==> config.mk <==
export PLATFORM = ihp-sg13g2
export DESIGN_NAME = keypad_debouncer_flat
export DESIGN_NICKNAME = d
export VERILOG_FILES = /design/src/rtl/keypad_debouncer_if.sv /design/src/rtl/keypad_debouncer.sv /design/src/flat_wrapper.sv
export SDC_FILE = /design/constraint.sdc
export NUM_CORES = 1
export LEC_CHECK = 0
export BUFFER_PORTS_ARGS = -buffer_cell sg13g2_buf_4
export CAP_MARGIN = 10
export CORE_ASPECT_RATIO = 1.5
export CORE_MARGIN = 25
export CORE_UTILIZATION = 37
export CTS_CLUSTER_SIZE = 7
export DETAILED_ROUTE_END_ITERATION = 8
export SLEW_MARGIN = 15
export SYNTH_ARGS = -nofsm -noshare
export SYNTH_HDL_FRONTEND = slang
export SYNTH_SLANG_ARGS = --single-unit
==> constraint.sdc <==
create_clock -name clk -period 2.05 [get_ports clk]
set_input_delay 0.1025 -clock clk [delete_from_list [all_inputs] [get_ports clk]]
set_output_delay 0.1025 -clock clk [all_outputs]
set_load 0.005 [all_outputs]
==> src/rtl/keypad_debouncer_if.sv <==
// Key-panel bundle between the raw key pins and the key encoder.
// slave = debouncer side, master = panel/encoder side.
interface keypad_debouncer_if #(
  parameter int CHANNELS = 12,
  parameter int CODE_W   = (CHANNELS > 1) ? $clog2(CHANNELS) : 1
);
  logic [CHANNELS-1:0] key_n;
  logic [CHANNELS-1:0] pressed;
  logic [CHANNELS-1:0] press_pulse;
  logic [CHANNELS-1:0] release_pulse;
  logic                key_valid;
  logic [CODE_W-1:0]   key_code;

  modport master (output key_n,
                  input  pressed, press_pulse, release_pulse, key_valid, key_code);
  modport slave  (input  key_n,
                  output pressed, press_pulse, release_pulse, key_valid, key_code);
endinterface

==> src/rtl/keypad_debouncer.sv <==
// Multi-channel active-low key debouncer with press/release pulses and lowest-key encoder.
// Optional auto-repeat of press_pulse when KEYPAD_DEBOUNCE_AUTOREPEAT_EN is defined.
module kpd_chan #(
  parameter int STABLE_CYCLES = 4,
  parameter int REPEAT_DELAY  = 16,
  parameter int REPEAT_PERIOD = 8
) (
  input  logic clk,
  input  logic rst_n,
  input  logic key_n,
  output logic pressed,
  output logic press_nxt,
  output logic rel_nxt
);
  localparam int CW = $clog2(STABLE_CYCLES);

  logic          sync1, sync2;
  logic [CW-1:0] cnt;
  logic          s, mismatch, hit;

  assign s        = ~sync2;
  assign mismatch = s ^ pressed;
  assign hit      = mismatch && (cnt == CW'(STABLE_CYCLES - 1));

  always_ff @(posedge clk) begin
    if (!rst_n) begin
      sync1   <= 1'b1;
      sync2   <= 1'b1;
      cnt     <= '0;
      pressed <= 1'b0;
    end else begin
      sync1 <= key_n;
      sync2 <= sync1;
      if (!mismatch || hit) cnt <= '0;
      else                  cnt <= cnt + 1'b1;
      if (hit) pressed <= ~pressed;
    end
  end

  assign rel_nxt = hit & pressed;

`ifdef KEYPAD_DEBOUNCE_AUTOREPEAT_EN
  localparam int RMAX = (REPEAT_DELAY > REPEAT_PERIOD) ? REPEAT_DELAY : REPEAT_PERIOD;
  localparam int RW   = $clog2(RMAX + 1);

  logic [RW-1:0] rcnt;
  logic          rphase;  // 0: waiting out the initial delay, 1: in periodic repeat
  logic          rep;

  assign rep = pressed && !hit &&
               (rcnt == (rphase ? RW'(REPEAT_PERIOD - 1) : RW'(REPEAT_DELAY - 1)));

  always_ff @(posedge clk) begin
    if (!rst_n) begin
      rcnt   <= '0;
      rphase <= 1'b0;
    end else if (hit || !pressed) begin
      rcnt   <= '0;
      rphase <= 1'b0;
    end else if (rep) begin
      rcnt   <= '0;
      rphase <= 1'b1;
    end else begin
      rcnt <= rcnt + 1'b1;
    end
  end

  assign press_nxt = (hit & ~pressed) | rep;
`else
  assign press_nxt = hit & ~pressed;
`endif
endmodule

module keypad_debouncer #(
  parameter int CHANNELS      = 12,
  parameter int STABLE_CYCLES = 4,
  parameter int REPEAT_DELAY  = 16,
  parameter int REPEAT_PERIOD = 8
) (
  input logic               clk,
  input logic               rst_n,
  keypad_debouncer_if.slave kp
);
  localparam int CODE_W = (CHANNELS > 1) ? $clog2(CHANNELS) : 1;

  logic [CHANNELS-1:0] pressed_q, press_nxt, rel_nxt;
  logic [CHANNELS-1:0] press_q, rel_q;
  logic                valid_q;
  logic [CODE_W-1:0]   code_q, code_nxt;

  kpd_chan #(
    .STABLE_CYCLES (STABLE_CYCLES),
    .REPEAT_DELAY  (REPEAT_DELAY),
    .REPEAT_PERIOD (REPEAT_PERIOD)
  ) u_chan [CHANNELS-1:0] (
    .clk       (clk),
    .rst_n     (rst_n),
    .key_n     (kp.key_n),
    .pressed   (pressed_q),
    .press_nxt (press_nxt),
    .rel_nxt   (rel_nxt)
  );

  // Scan downward so the lowest set index wins.
  always_comb begin
    code_nxt = '0;
    for (int i = CHANNELS - 1; i >= 0; i--)
      if (press_nxt[i]) code_nxt = CODE_W'(i);
  end

  always_ff @(posedge clk) begin
    if (!rst_n) begin
      press_q <= '0;
      rel_q   <= '0;
      valid_q <= 1'b0;
      code_q  <= '0;
    end else begin
      press_q <= press_nxt;
      rel_q   <= rel_nxt;
      valid_q <= |press_nxt;
      if (|press_nxt) code_q <= code_nxt;
    end
  end

  assign kp.pressed       = pressed_q;
  assign kp.press_pulse   = press_q;
  assign kp.release_pulse = rel_q;
  assign kp.key_valid     = valid_q;
  assign kp.key_code      = code_q;
endmodule

==> src/flat_wrapper.sv <==
// flat-port wrapper written by rule: the top's interface ports become plain ports
module keypad_debouncer_flat 
#(
  parameter int CHANNELS      = 12,
  parameter int STABLE_CYCLES = 4,
  parameter int REPEAT_DELAY  = 16,
  parameter int REPEAT_PERIOD = 8
)
  (clk, rst_n, kp_key_n, kp_pressed, kp_press_pulse, kp_release_pulse, kp_key_valid, kp_key_code);
  keypad_debouncer_if #(.CHANNELS(CHANNELS)) kp_i ();
  input logic clk;
  input logic rst_n;
  input wire logic [$bits(kp_i.key_n)-1:0] kp_key_n;
  output wire logic [$bits(kp_i.pressed)-1:0] kp_pressed;
  output wire logic [$bits(kp_i.press_pulse)-1:0] kp_press_pulse;
  output wire logic [$bits(kp_i.release_pulse)-1:0] kp_release_pulse;
  output wire logic [$bits(kp_i.key_valid)-1:0] kp_key_valid;
  output wire logic [$bits(kp_i.key_code)-1:0] kp_key_code;
  assign kp_i.key_n = kp_key_n;
  assign kp_pressed = kp_i.pressed;
  assign kp_press_pulse = kp_i.press_pulse;
  assign kp_release_pulse = kp_i.release_pulse;
  assign kp_key_valid = kp_i.key_valid;
  assign kp_key_code = kp_i.key_code;
  keypad_debouncer #(.CHANNELS(CHANNELS), .STABLE_CYCLES(STABLE_CYCLES), .REPEAT_DELAY(REPEAT_DELAY), .REPEAT_PERIOD(REPEAT_PERIOD)) u_core (.clk(clk), .rst_n(rst_n), .kp(kp_i));
endmodule
== After elaboration in Yosys (flattened, before gate mapping) ==
Index checks and enable logic that the tools add are counted.

* Multiply operators: 0
* Divide/modulo/power cells: 0
* Muxes and demuxes: 12
* $lt $le $gt $ge: 0
* Reductions and logical operators: 49
* Shift-type cells: 0
* Bitwise operators: 61
* Equal/unequal tests: 12
* $add $sub $neg: 12

{| class="wikitable"
|+ Operators by type and width
! cell !! count
|-
| $mux 4 || 12
|-
| $not 1->1 || 25
|-
| $add 2x1->2 const B || 12
|-
| $and 1x1->1 || 24
|-
| $eq 2x2->1 const B || 12
|-
| $reduce_or 2->1 || 12
|-
| $logic_and 1x1->1 || 12
|-
| $logic_not 1->1 || 12
|-
| $logic_or 1x1->1 || 12
|-
| $reduce_or 12->1 || 1
|-
| $xor 1x1->1 || 12
|}

* Bits in latches: 0
* Memories: 0
* Memory bits (read-only): 0
* Word-level logic and storage cells: 198
* Memory bits (writable): 0
* Flip-flop bits (word level): 89

== Longest topological paths before layout ==
Gate-level depths: netlist (run 1).

* Word-level depth: 16
* Mapped depth: 6
* Gate-level depth less buffers: 6

== Modules after synthesis ==
A second synthesis (run 1) with hierarchy kept.

* Cell total of the unflattened synthesis: 314
* Area, all modules: 6762.3 sq um

{| class="wikitable"
|+ Modules (own cells, without submodules)
! module !! area an instance (sq um) !! cells each !! instances
|-
| kpd_chan || 401.0 || 19 || 12
|-
| keypad_debouncer || 1950.5 || 86 || 1
|}

== Least setup slack after synthesis (run 1) ==
No wires, ideal clock.

* Path kind: reg2reg
* Start: register u_core.u_chan[6].cnt[0]
* End: register u_core.code_q[0], in the netlist u_core.kp.key_code[0]
* Data arrival time: 824 ps
* Setup time: 122 ps
* Stages on the path, launching flop included: 7
* Setup slack: 1104 ps
* Cells stage by stage: dfrbpq_1 > nand2_2 > nor3_2 > or4_1 > nand3b_1 > and2_1 > a21oi_2

* Word-level cells in the longest chain between the ends: 10
* Elaborated cells on any way between the ends: 11
* Those cells by class: eq/ne (1); mux (7); bitwise (1); reduce/logical (2)

{| class="wikitable"
|+ RTL lines
! what !! line !! source
|-
| start: declaration || keypad_debouncer.sv:18 || <nowiki>logic [CW-1:0] cnt;</nowiki>
|-
| start signal: assignment || keypad_debouncer.sv:35 || <nowiki>else cnt <= cnt + 1'b1;</nowiki>
|-
| $eq 2x2->1 * || keypad_debouncer.sv:23 || <nowiki>assign hit = mismatch && (cnt == CW'(STABLE_CYCLES - 1));</nowiki>
|-
| $logic_and 1x1->1 * || keypad_debouncer.sv:23 ||
|-
| $and 1x1->1 * || keypad_debouncer.sv:70 || <nowiki>assign press_nxt = hit & ~pressed;</nowiki>
|-
| $mux 4 (7 in series) || keypad_debouncer.sv:108 || <nowiki>if (press_nxt[i]) code_nxt = CODE_W'(i);</nowiki>
|-
| end signal: assignment || keypad_debouncer.sv:121 || <nowiki>if (|press_nxt) code_q <= code_nxt;</nowiki>
|-
| end: declaration || keypad_debouncer.sv:89 || <nowiki>logic [CODE_W-1:0] code_q, code_nxt;</nowiki>
|}

Mark *: on every way between the ends. The rest lies on a longest branch, timed or not.
A chain may end at the register's enable or synchronous reset.

== Worst setup path after layout (run 1) ==
* Start: register u_core.u_chan[2].cnt[0]
* End: register u_core.code_q[1], in the netlist u_core.kp.key_code[1]

* Word-level cells in the longest chain between the ends: 6
* Elaborated cells on any way between the ends: 7
* Those cells by class: eq/ne (1); mux (3); bitwise (1); reduce/logical (2)

{| class="wikitable"
|+ RTL lines
! what !! line
|-
| start: declaration || keypad_debouncer.sv:18
|-
| start signal: assignment || keypad_debouncer.sv:35
|-
| $eq 2x2->1 * || keypad_debouncer.sv:23
|-
| $logic_and 1x1->1 * || keypad_debouncer.sv:23
|-
| $and 1x1->1 * || keypad_debouncer.sv:70
|-
| $mux 4 (3 in series) || keypad_debouncer.sv:108
|}

Marks and branches as above.

==> results of run 1 <==
==> flip-flops by register name, indices dropped and copies added (netlist names) <==
signal and cells:
u_core.u_chan.sync2 12, u_core.kp.key_code 4, u_core.u_chan.sync1 12, u_core.kp.key_valid 1, u_core.u_chan.pressed 12, u_core.u_chan.cnt 24
u_core.kp.press_pulse 12, u_core.kp.release_pulse 12
==> per-stage QoR <==
step | power [W] | cell area, sq um | utilization
after global routing | 0.00425 | 8900 | 0.519
after CTS | 0.00417 | 8900 | 0.519
after floorplan | 0.00242 | 7190 | -
after global placement | 0.00244 | 7890 | 0.460
final | 0.00413 | 8900 | 0.519
after detailed placement | 0.00244 | 7890 | 0.460
==> critical path: stages (launching register included) <==
cell and delay, ns:
dfrbpq_1 0.20, nand2_1 0.12, nor3_1 0.28, nor3_1 0.14, nand3b_1 0.12, or2_1 0.10
o21ai_1 0.06
==> cell type report <==
class                      instances  area share
sequential                        89       0.490
tie                               89      0.0726
clock buffer                      17      0.0842
clock inverter                     7     0.00428
inverter                           1    0.000611
multi-input combinational        213       0.226
timing repair buffer              79       0.123
==> cells by family after synthesis <==
| group | synth area share |
|---|---|
| flip-flops | 0.665 |
| AND/OR/NAND/NOR | 0.225 |
| other | 0.00111 |
| buffers and inverters | 0.0266 |
| AO/OA/AOI/OAI | 0.0415 |
| XOR/XNOR | 0.0399 |
==> layer usage <==
layer,global-route usage,vias up,part of all wire
Metal5,0,-,0.0020
Metal4,0,6,0.011
Metal3,0.0660,37,0.43
Metal2,0.114,1004,0.56
Metal1,-,1364,-
==> power groups by stage <==
stage | registers [W] | clock network, W | logic [W]
after CTS | 0.00235 | 0.00173 | 0.0000876
after global placement | 0.00237 | 0 | 0.0000694
after detailed placement | 0.00237 | 0 | 0.0000707
after global routing | 0.00235 | 0.00179 | 0.000102
final | 0.00235 | 0.00169 | 0.0000893
after floorplan | 0.00237 | 0 | 0.0000503
==> synthesized netlist by cell type <==
cell type	instances	area share
dfrbpq_1	89	0.67
nor2_1	43	0.048
and2_1	32	0.044
nand2b_1	27	0.037
nand2_1	23	0.025
buf_1	18	0.020
xnor2_1	18	0.040
o21ai_1	17	0.024
nand3_1	9	0.012
and3_1	8	0.016
nor3_1	7	0.0097
a21oi_1	6	0.0083
nand2_2	4	0.0066
nor3_2	4	0.010
nor2b_1	3	0.0042
or2_1	3	0.0042
a22oi_1	2	0.0033
a21o_1	1	0.0019
a21oi_2	1	0.0022
a221oi_1	1	0.0022
and2_2	1	0.0017
and4_1	1	0.0022
buf_4	1	0.0022
buf_8	1	0.0036
inv_1	1	0.00083
nand3b_1	1	0.0019
or4_1	1	0.0022
tiehi	1	0.0011
==> path summary, 6_finish.rpt <==
check | start | slack (ns) | to
setup / recovery | u_core.u_chan[2].cnt[0] | 0.89 | u_core.kp.key_code[1]
hold / removal | u_core.u_chan[4].sync1 | 0.26 | u_core.u_chan[4].sync2
setup reg to reg | u_core.u_chan[2].cnt[0] | 0.89 | u_core.kp.key_code[1]
hold reg to reg | u_core.u_chan[4].sync1 | 0.26 | u_core.u_chan[4].sync2
==> metrics, run 1 <==
status=finished, violations left; failing checks=fanout limit; DR vias=2411; Remaining DRCs=0; Placer Congestion=0.495; H-tree levels=4; DIE WIDTH=approximately 160 um; CP Launch Type=flip-flop; Placement Rows=42; final global-route overflow total=0; min cycle time layout=around 1.2 ns; synth unique cells=28; Clk network pwr share=0.410; global-route wire length before repair=approximately 16000 um; RSZ-0062 raised after global routing=no; Finished Layout Cells=495; Net Switching=~0.00057 W; final setup vio count=0; Fill cells=962; die height=213 um; Gate Count Post-Synth=324; TritonRoute pass-1 iters=5; Critical Path AT=between 1 and 1.5 ns; sequential power share=0.569; Metal3 wire length=4310 um; yosys warns=1; sequential area share after synthesis=0.665; max-fanout violation count=1; maximum VDD drop=between 0.004 and 0.005 V; DP HPWL=7790 um; # placed instances=around 460; # IOs=55; CTS tree=done; wire length on Metal2=approximately 5600 um; count of final hold-check violations=0; hold path depth=1; core box area=17100 sq um; Setup Fix Bufs, Post-CTS=0; Routed WL per cell=20.3 um; Starting Density=0.382; internal power=0.00356 W; share of cells above drive strength 1=0.164; largest net degree at the start of global routing=17; CTS Root Cell=buf_8; Syn-to-layout area delta=35.9%; initial drt markers=104; Clock Path Buffers=2; ANT cells=0; Pins Over Slew Limit=0; setup ws final=~0.89 ns; Comb power frac=0.022; antenna violations before repair=0; Tap Cells=0; multi-input logic area=2010 sq um; final worst-path cycle share=0.566; GRT Util Overall=0.0435; final setup TNS=0 ns; Sw Share=0.138; #FFs+latches synth=89; Min-Delay Path Class=flip-flop to flip-flop; I/O Buffers=54; Post-Route WL=10100 um; cts-stage hold buffer count=14; vias in the first global route=2536; cts repair resizes=0; die area=33800 sq um; clock transition at the registers of the reported paths=0.03 ns; WS Path Type=flip-flop to flip-flop; Crit. End Element=flip-flop; WL Metal4=between 100 and 150 um; most frequent cells in the layout=dfrbpq_1 (89), tiehi (89), buf_4 (54); Fin Clk Skew=about 0.0080 ns; Worst R2R Path Depth=6; Slew @ Worst Pin=around 0.36 ns; Clk Latency, worst-skew pair=0.29 ns; hold_ws=about 0.26 ns; fmax=0.861 GHz; LEAKAGE=around 570 nW; pre-CTS WS=0.872 ns; max_slew headroom=0.856; Final #Nets=504; mean post-synth cell area=20.2 sq um; CTS Buf Count=17; synthesized area=around 6600 sq um; Worst Path Required=2.21 ns; clock net sink count=89; Register Area=4360 sq um; CP Max Fanout=4; vias per inst=4.87; ANT nets after route=0; max cap viols=0; PwrDens=464 nW/um^2
No activity file was read; power rests on OpenSTA's default activity.
==> inputs of run 2 (changes only) <==
==> constraint.sdc (replaced) <==
create_clock -name clk -period 1.1 [get_ports clk]
set_input_delay 0.055 -clock clk [delete_from_list [all_inputs] [get_ports clk]]
set_output_delay 0.055 -clock clk [all_outputs]
set_load 0.005 [all_outputs]
==> run 2 against run 1 <==
  * The flow still finishes with violations (fanout limit)
  * Non-clock buffer count grew 33
  * Combinational power is 90% higher
  * Sequential power increased by 86%
  * Power rose by 87%
  * Clock skew shrank 0.0042 ns
  * Core utilization up 1.7 points
  * Highest routed layer is now Metal4
==> metrics, run 2 (synthesis gave the netlist of run 1 again) <==
Crit. End Element=flip-flop; critical hold path startpoint=u_core.u_chan[10].cnt[0]; most frequent CP cell=and2_2; CP Launch Type=flip-flop; PwrDens=838 nW/um^2 (+81%); commonest non-fill, non-tap cell in the layout=tiehi; Critical Path Slowest Stage Cell=dfrbpq_1; GR Metal3 Demand/Resource=0.0667 (+0.000610); min cycle time layout=1.03 ns (-0.128 ns); fin area=9200 sq um (+3.3%); maximum VDD drop=0.0104 V (+130%); crit-path leading delay family=simple AND/OR/NAND/NOR gates; count of final hold-check violations=0 (unchanged); Fin Clk Skew=0.00380 ns (-0.00419 ns); RSZ-0062 raised after global routing=yes; Pins Over Slew Limit=0 (unchanged); Final #Nets=537 (+6.5%); Min-Delay Path Class=flip-flop to flip-flop; most used routing layer=Metal2; max_slew headroom=0.902 (+0.0461); hold_ws=0.260 ns (-0.00334 ns); failing checks=fanout limit; clock net sink count=89 (unchanged); largest net degree at the start of global routing=17 (unchanged); LEAKAGE=560 nW (-2.3%); final global-route overflow total=0 (unchanged); Finished Layout Cells=528 (+6.7%); CP bufs+invs=0 (unchanged); core box area=17100 sq um (unchanged); Post-Route WL=10100 um (+0.62%); # placed instances=475 (+3.9%); Metal2 Use GR=0.112 (-0.00134); ANT nets after route=0 (unchanged); antenna violations before repair=0 (unchanged); Placer Congestion=0.496 (+0.14%); H-tree levels=4 (unchanged); max cap viols=0 (unchanged); CP cell instances=and2_2 > a22oi_1 > and2_2 > nand3b_1 > o21ai_1 > a21oi_2; WS Path Type=flip-flop to flip-flop; fmax=0.968 GHz (+12%); clock transition at the registers of the reported paths=0.03 ns (about the same); slowest stage delay, CP=0.19 ns (-0.09 ns); Most flops, register=u_core.u_chan.cnt; vias per inst=4.69 (-3.8%); Worst Path Required=1.27 ns (-0.94 ns); initial drt markers=101 (-2.9%); I/O Buffers=54 (unchanged); global-route wire length before repair=16100 um (about the same); Cell Area, Placed=8030 sq um (+1.9%); Clk Latency, worst-skew pair=0.30 ns (about the same); CP Max Fanout=4 (unchanged); max FFs per register=24 (unchanged); Reg-to-Reg Start=u_core.u_chan[11].cnt[0]; max-fanout violation count=1 (unchanged); final setup vio count=0 (unchanged); DR vias=2475 (+2.7%); Metal4 usage=0 (unchanged); most frequent cells in the layout=tiehi (89), dfrbpq_1 (78), buf_4 (54); Syn-to-layout area delta=40.3%; final worst-path cycle share=0.939 (+0.373); vias in the first global route=2591 (+2.2%); Critical Path AT=1.21 ns (-0.11 ns); final setup TNS=0 ns (unchanged); DP HPWL=7820 um (+0.39%); share of cells above drive strength 1=0.189 (+0.0258); Routed WL per cell=19.2 um (-5.7%); ANT cells=0 (unchanged); Clock Path Buffers=2 (unchanged); status=finished, violations left; CP Launch Point=u_core.u_chan[11].cnt[0]; CTS Root Cell=buf_8; # IOs=55 (unchanged); die height=213 um (unchanged); die area=33800 sq um (unchanged); CTS tree=done; Slew @ Worst Pin=0.245 ns (-0.116 ns); Remaining DRCs=0 (unchanged); Placement Rows=42 (unchanged); DIE WIDTH=159 um (unchanged); CTS Buf Count=17 (unchanged); Starting Density=0.382 (unchanged); total power=0.00771 W (+87%); Tap Cells=0 (unchanged); GRT Util Overall=0.0434 (-0.000116); TritonRoute pass-1 iters=4 (-1)
==> run 2: cell count changes in the layout (fill, tap and decap cells not counted), sizes merged <==
cell and delta:
buf +34, dlygate4sd3 -1
==> run 2: repair_timing <==
| action | in CTS | in global routing |
|---|---|---|
| hold endpoints to repair | 15 | 0 |
| endpoints found under the setup margin | 0 | 3 |
| hold buffers | 13 | 0 |
| setup buffers | 0 | 16 |
| resized for setup | 0 | 18 |
==> run 2: final cells by class <==
cell class	count	area [sq um]
Multi-Input combinational cell	213	2040
Sequential cell	89	4380
Timing Repair Buffer	112	1340
Clock buffer	17	749
Tie cell	89	646
Clock inverter	7	38.1
Inverter	1	5.44
Fill cell	932	7950
==> run 2: path summary, 6_finish.rpt <==
check | cells after the start | slack (ns) | endpoint
setup / recovery | 6 | 0.07 | u_core.kp.key_code[0]
hold / removal | 1 | 0.26 | u_core.u_chan[10].cnt[0]
setup reg to reg | 6 | 0.07 | u_core.kp.key_code[0]
hold reg to reg | 1 | 0.26 | u_core.u_chan[10].cnt[0]
==> run 2: stage by stage <==
stage          setup slack (ns)   util
3_3_place_gp             0.0729  0.468
3_5_place_dp             0.0556  0.468
2_1_floorplan             0.154      -
6_report                 0.0669  0.536
5_1_grt                 -0.0279  0.536
4_1_cts                  0.0252  0.527
==> run 2: metal layers <==
layer | wire, um | part of all wire
Metal2 | 5660 | 0.56
Metal3 | 4360 | 0.43
Metal4 | 107 | 0.011
Metal5 | 0 | 0
==> run 2: worst register-to-register path: stages (launching register included) <==
cell	delay [ns]
dfrbpq_1	0.19
and2_2	0.10
a22oi_1	0.11
and2_2	0.14
nand3b_1	0.16
o21ai_1	0.17
a21oi_2	0.05
==> run 2: power by group <==
group | switching (W) | internal, W
logic | 0.0000842 | 0.0000855
registers | 0.0000202 | 0.00436
clock network | 0.000961 | 0.00219
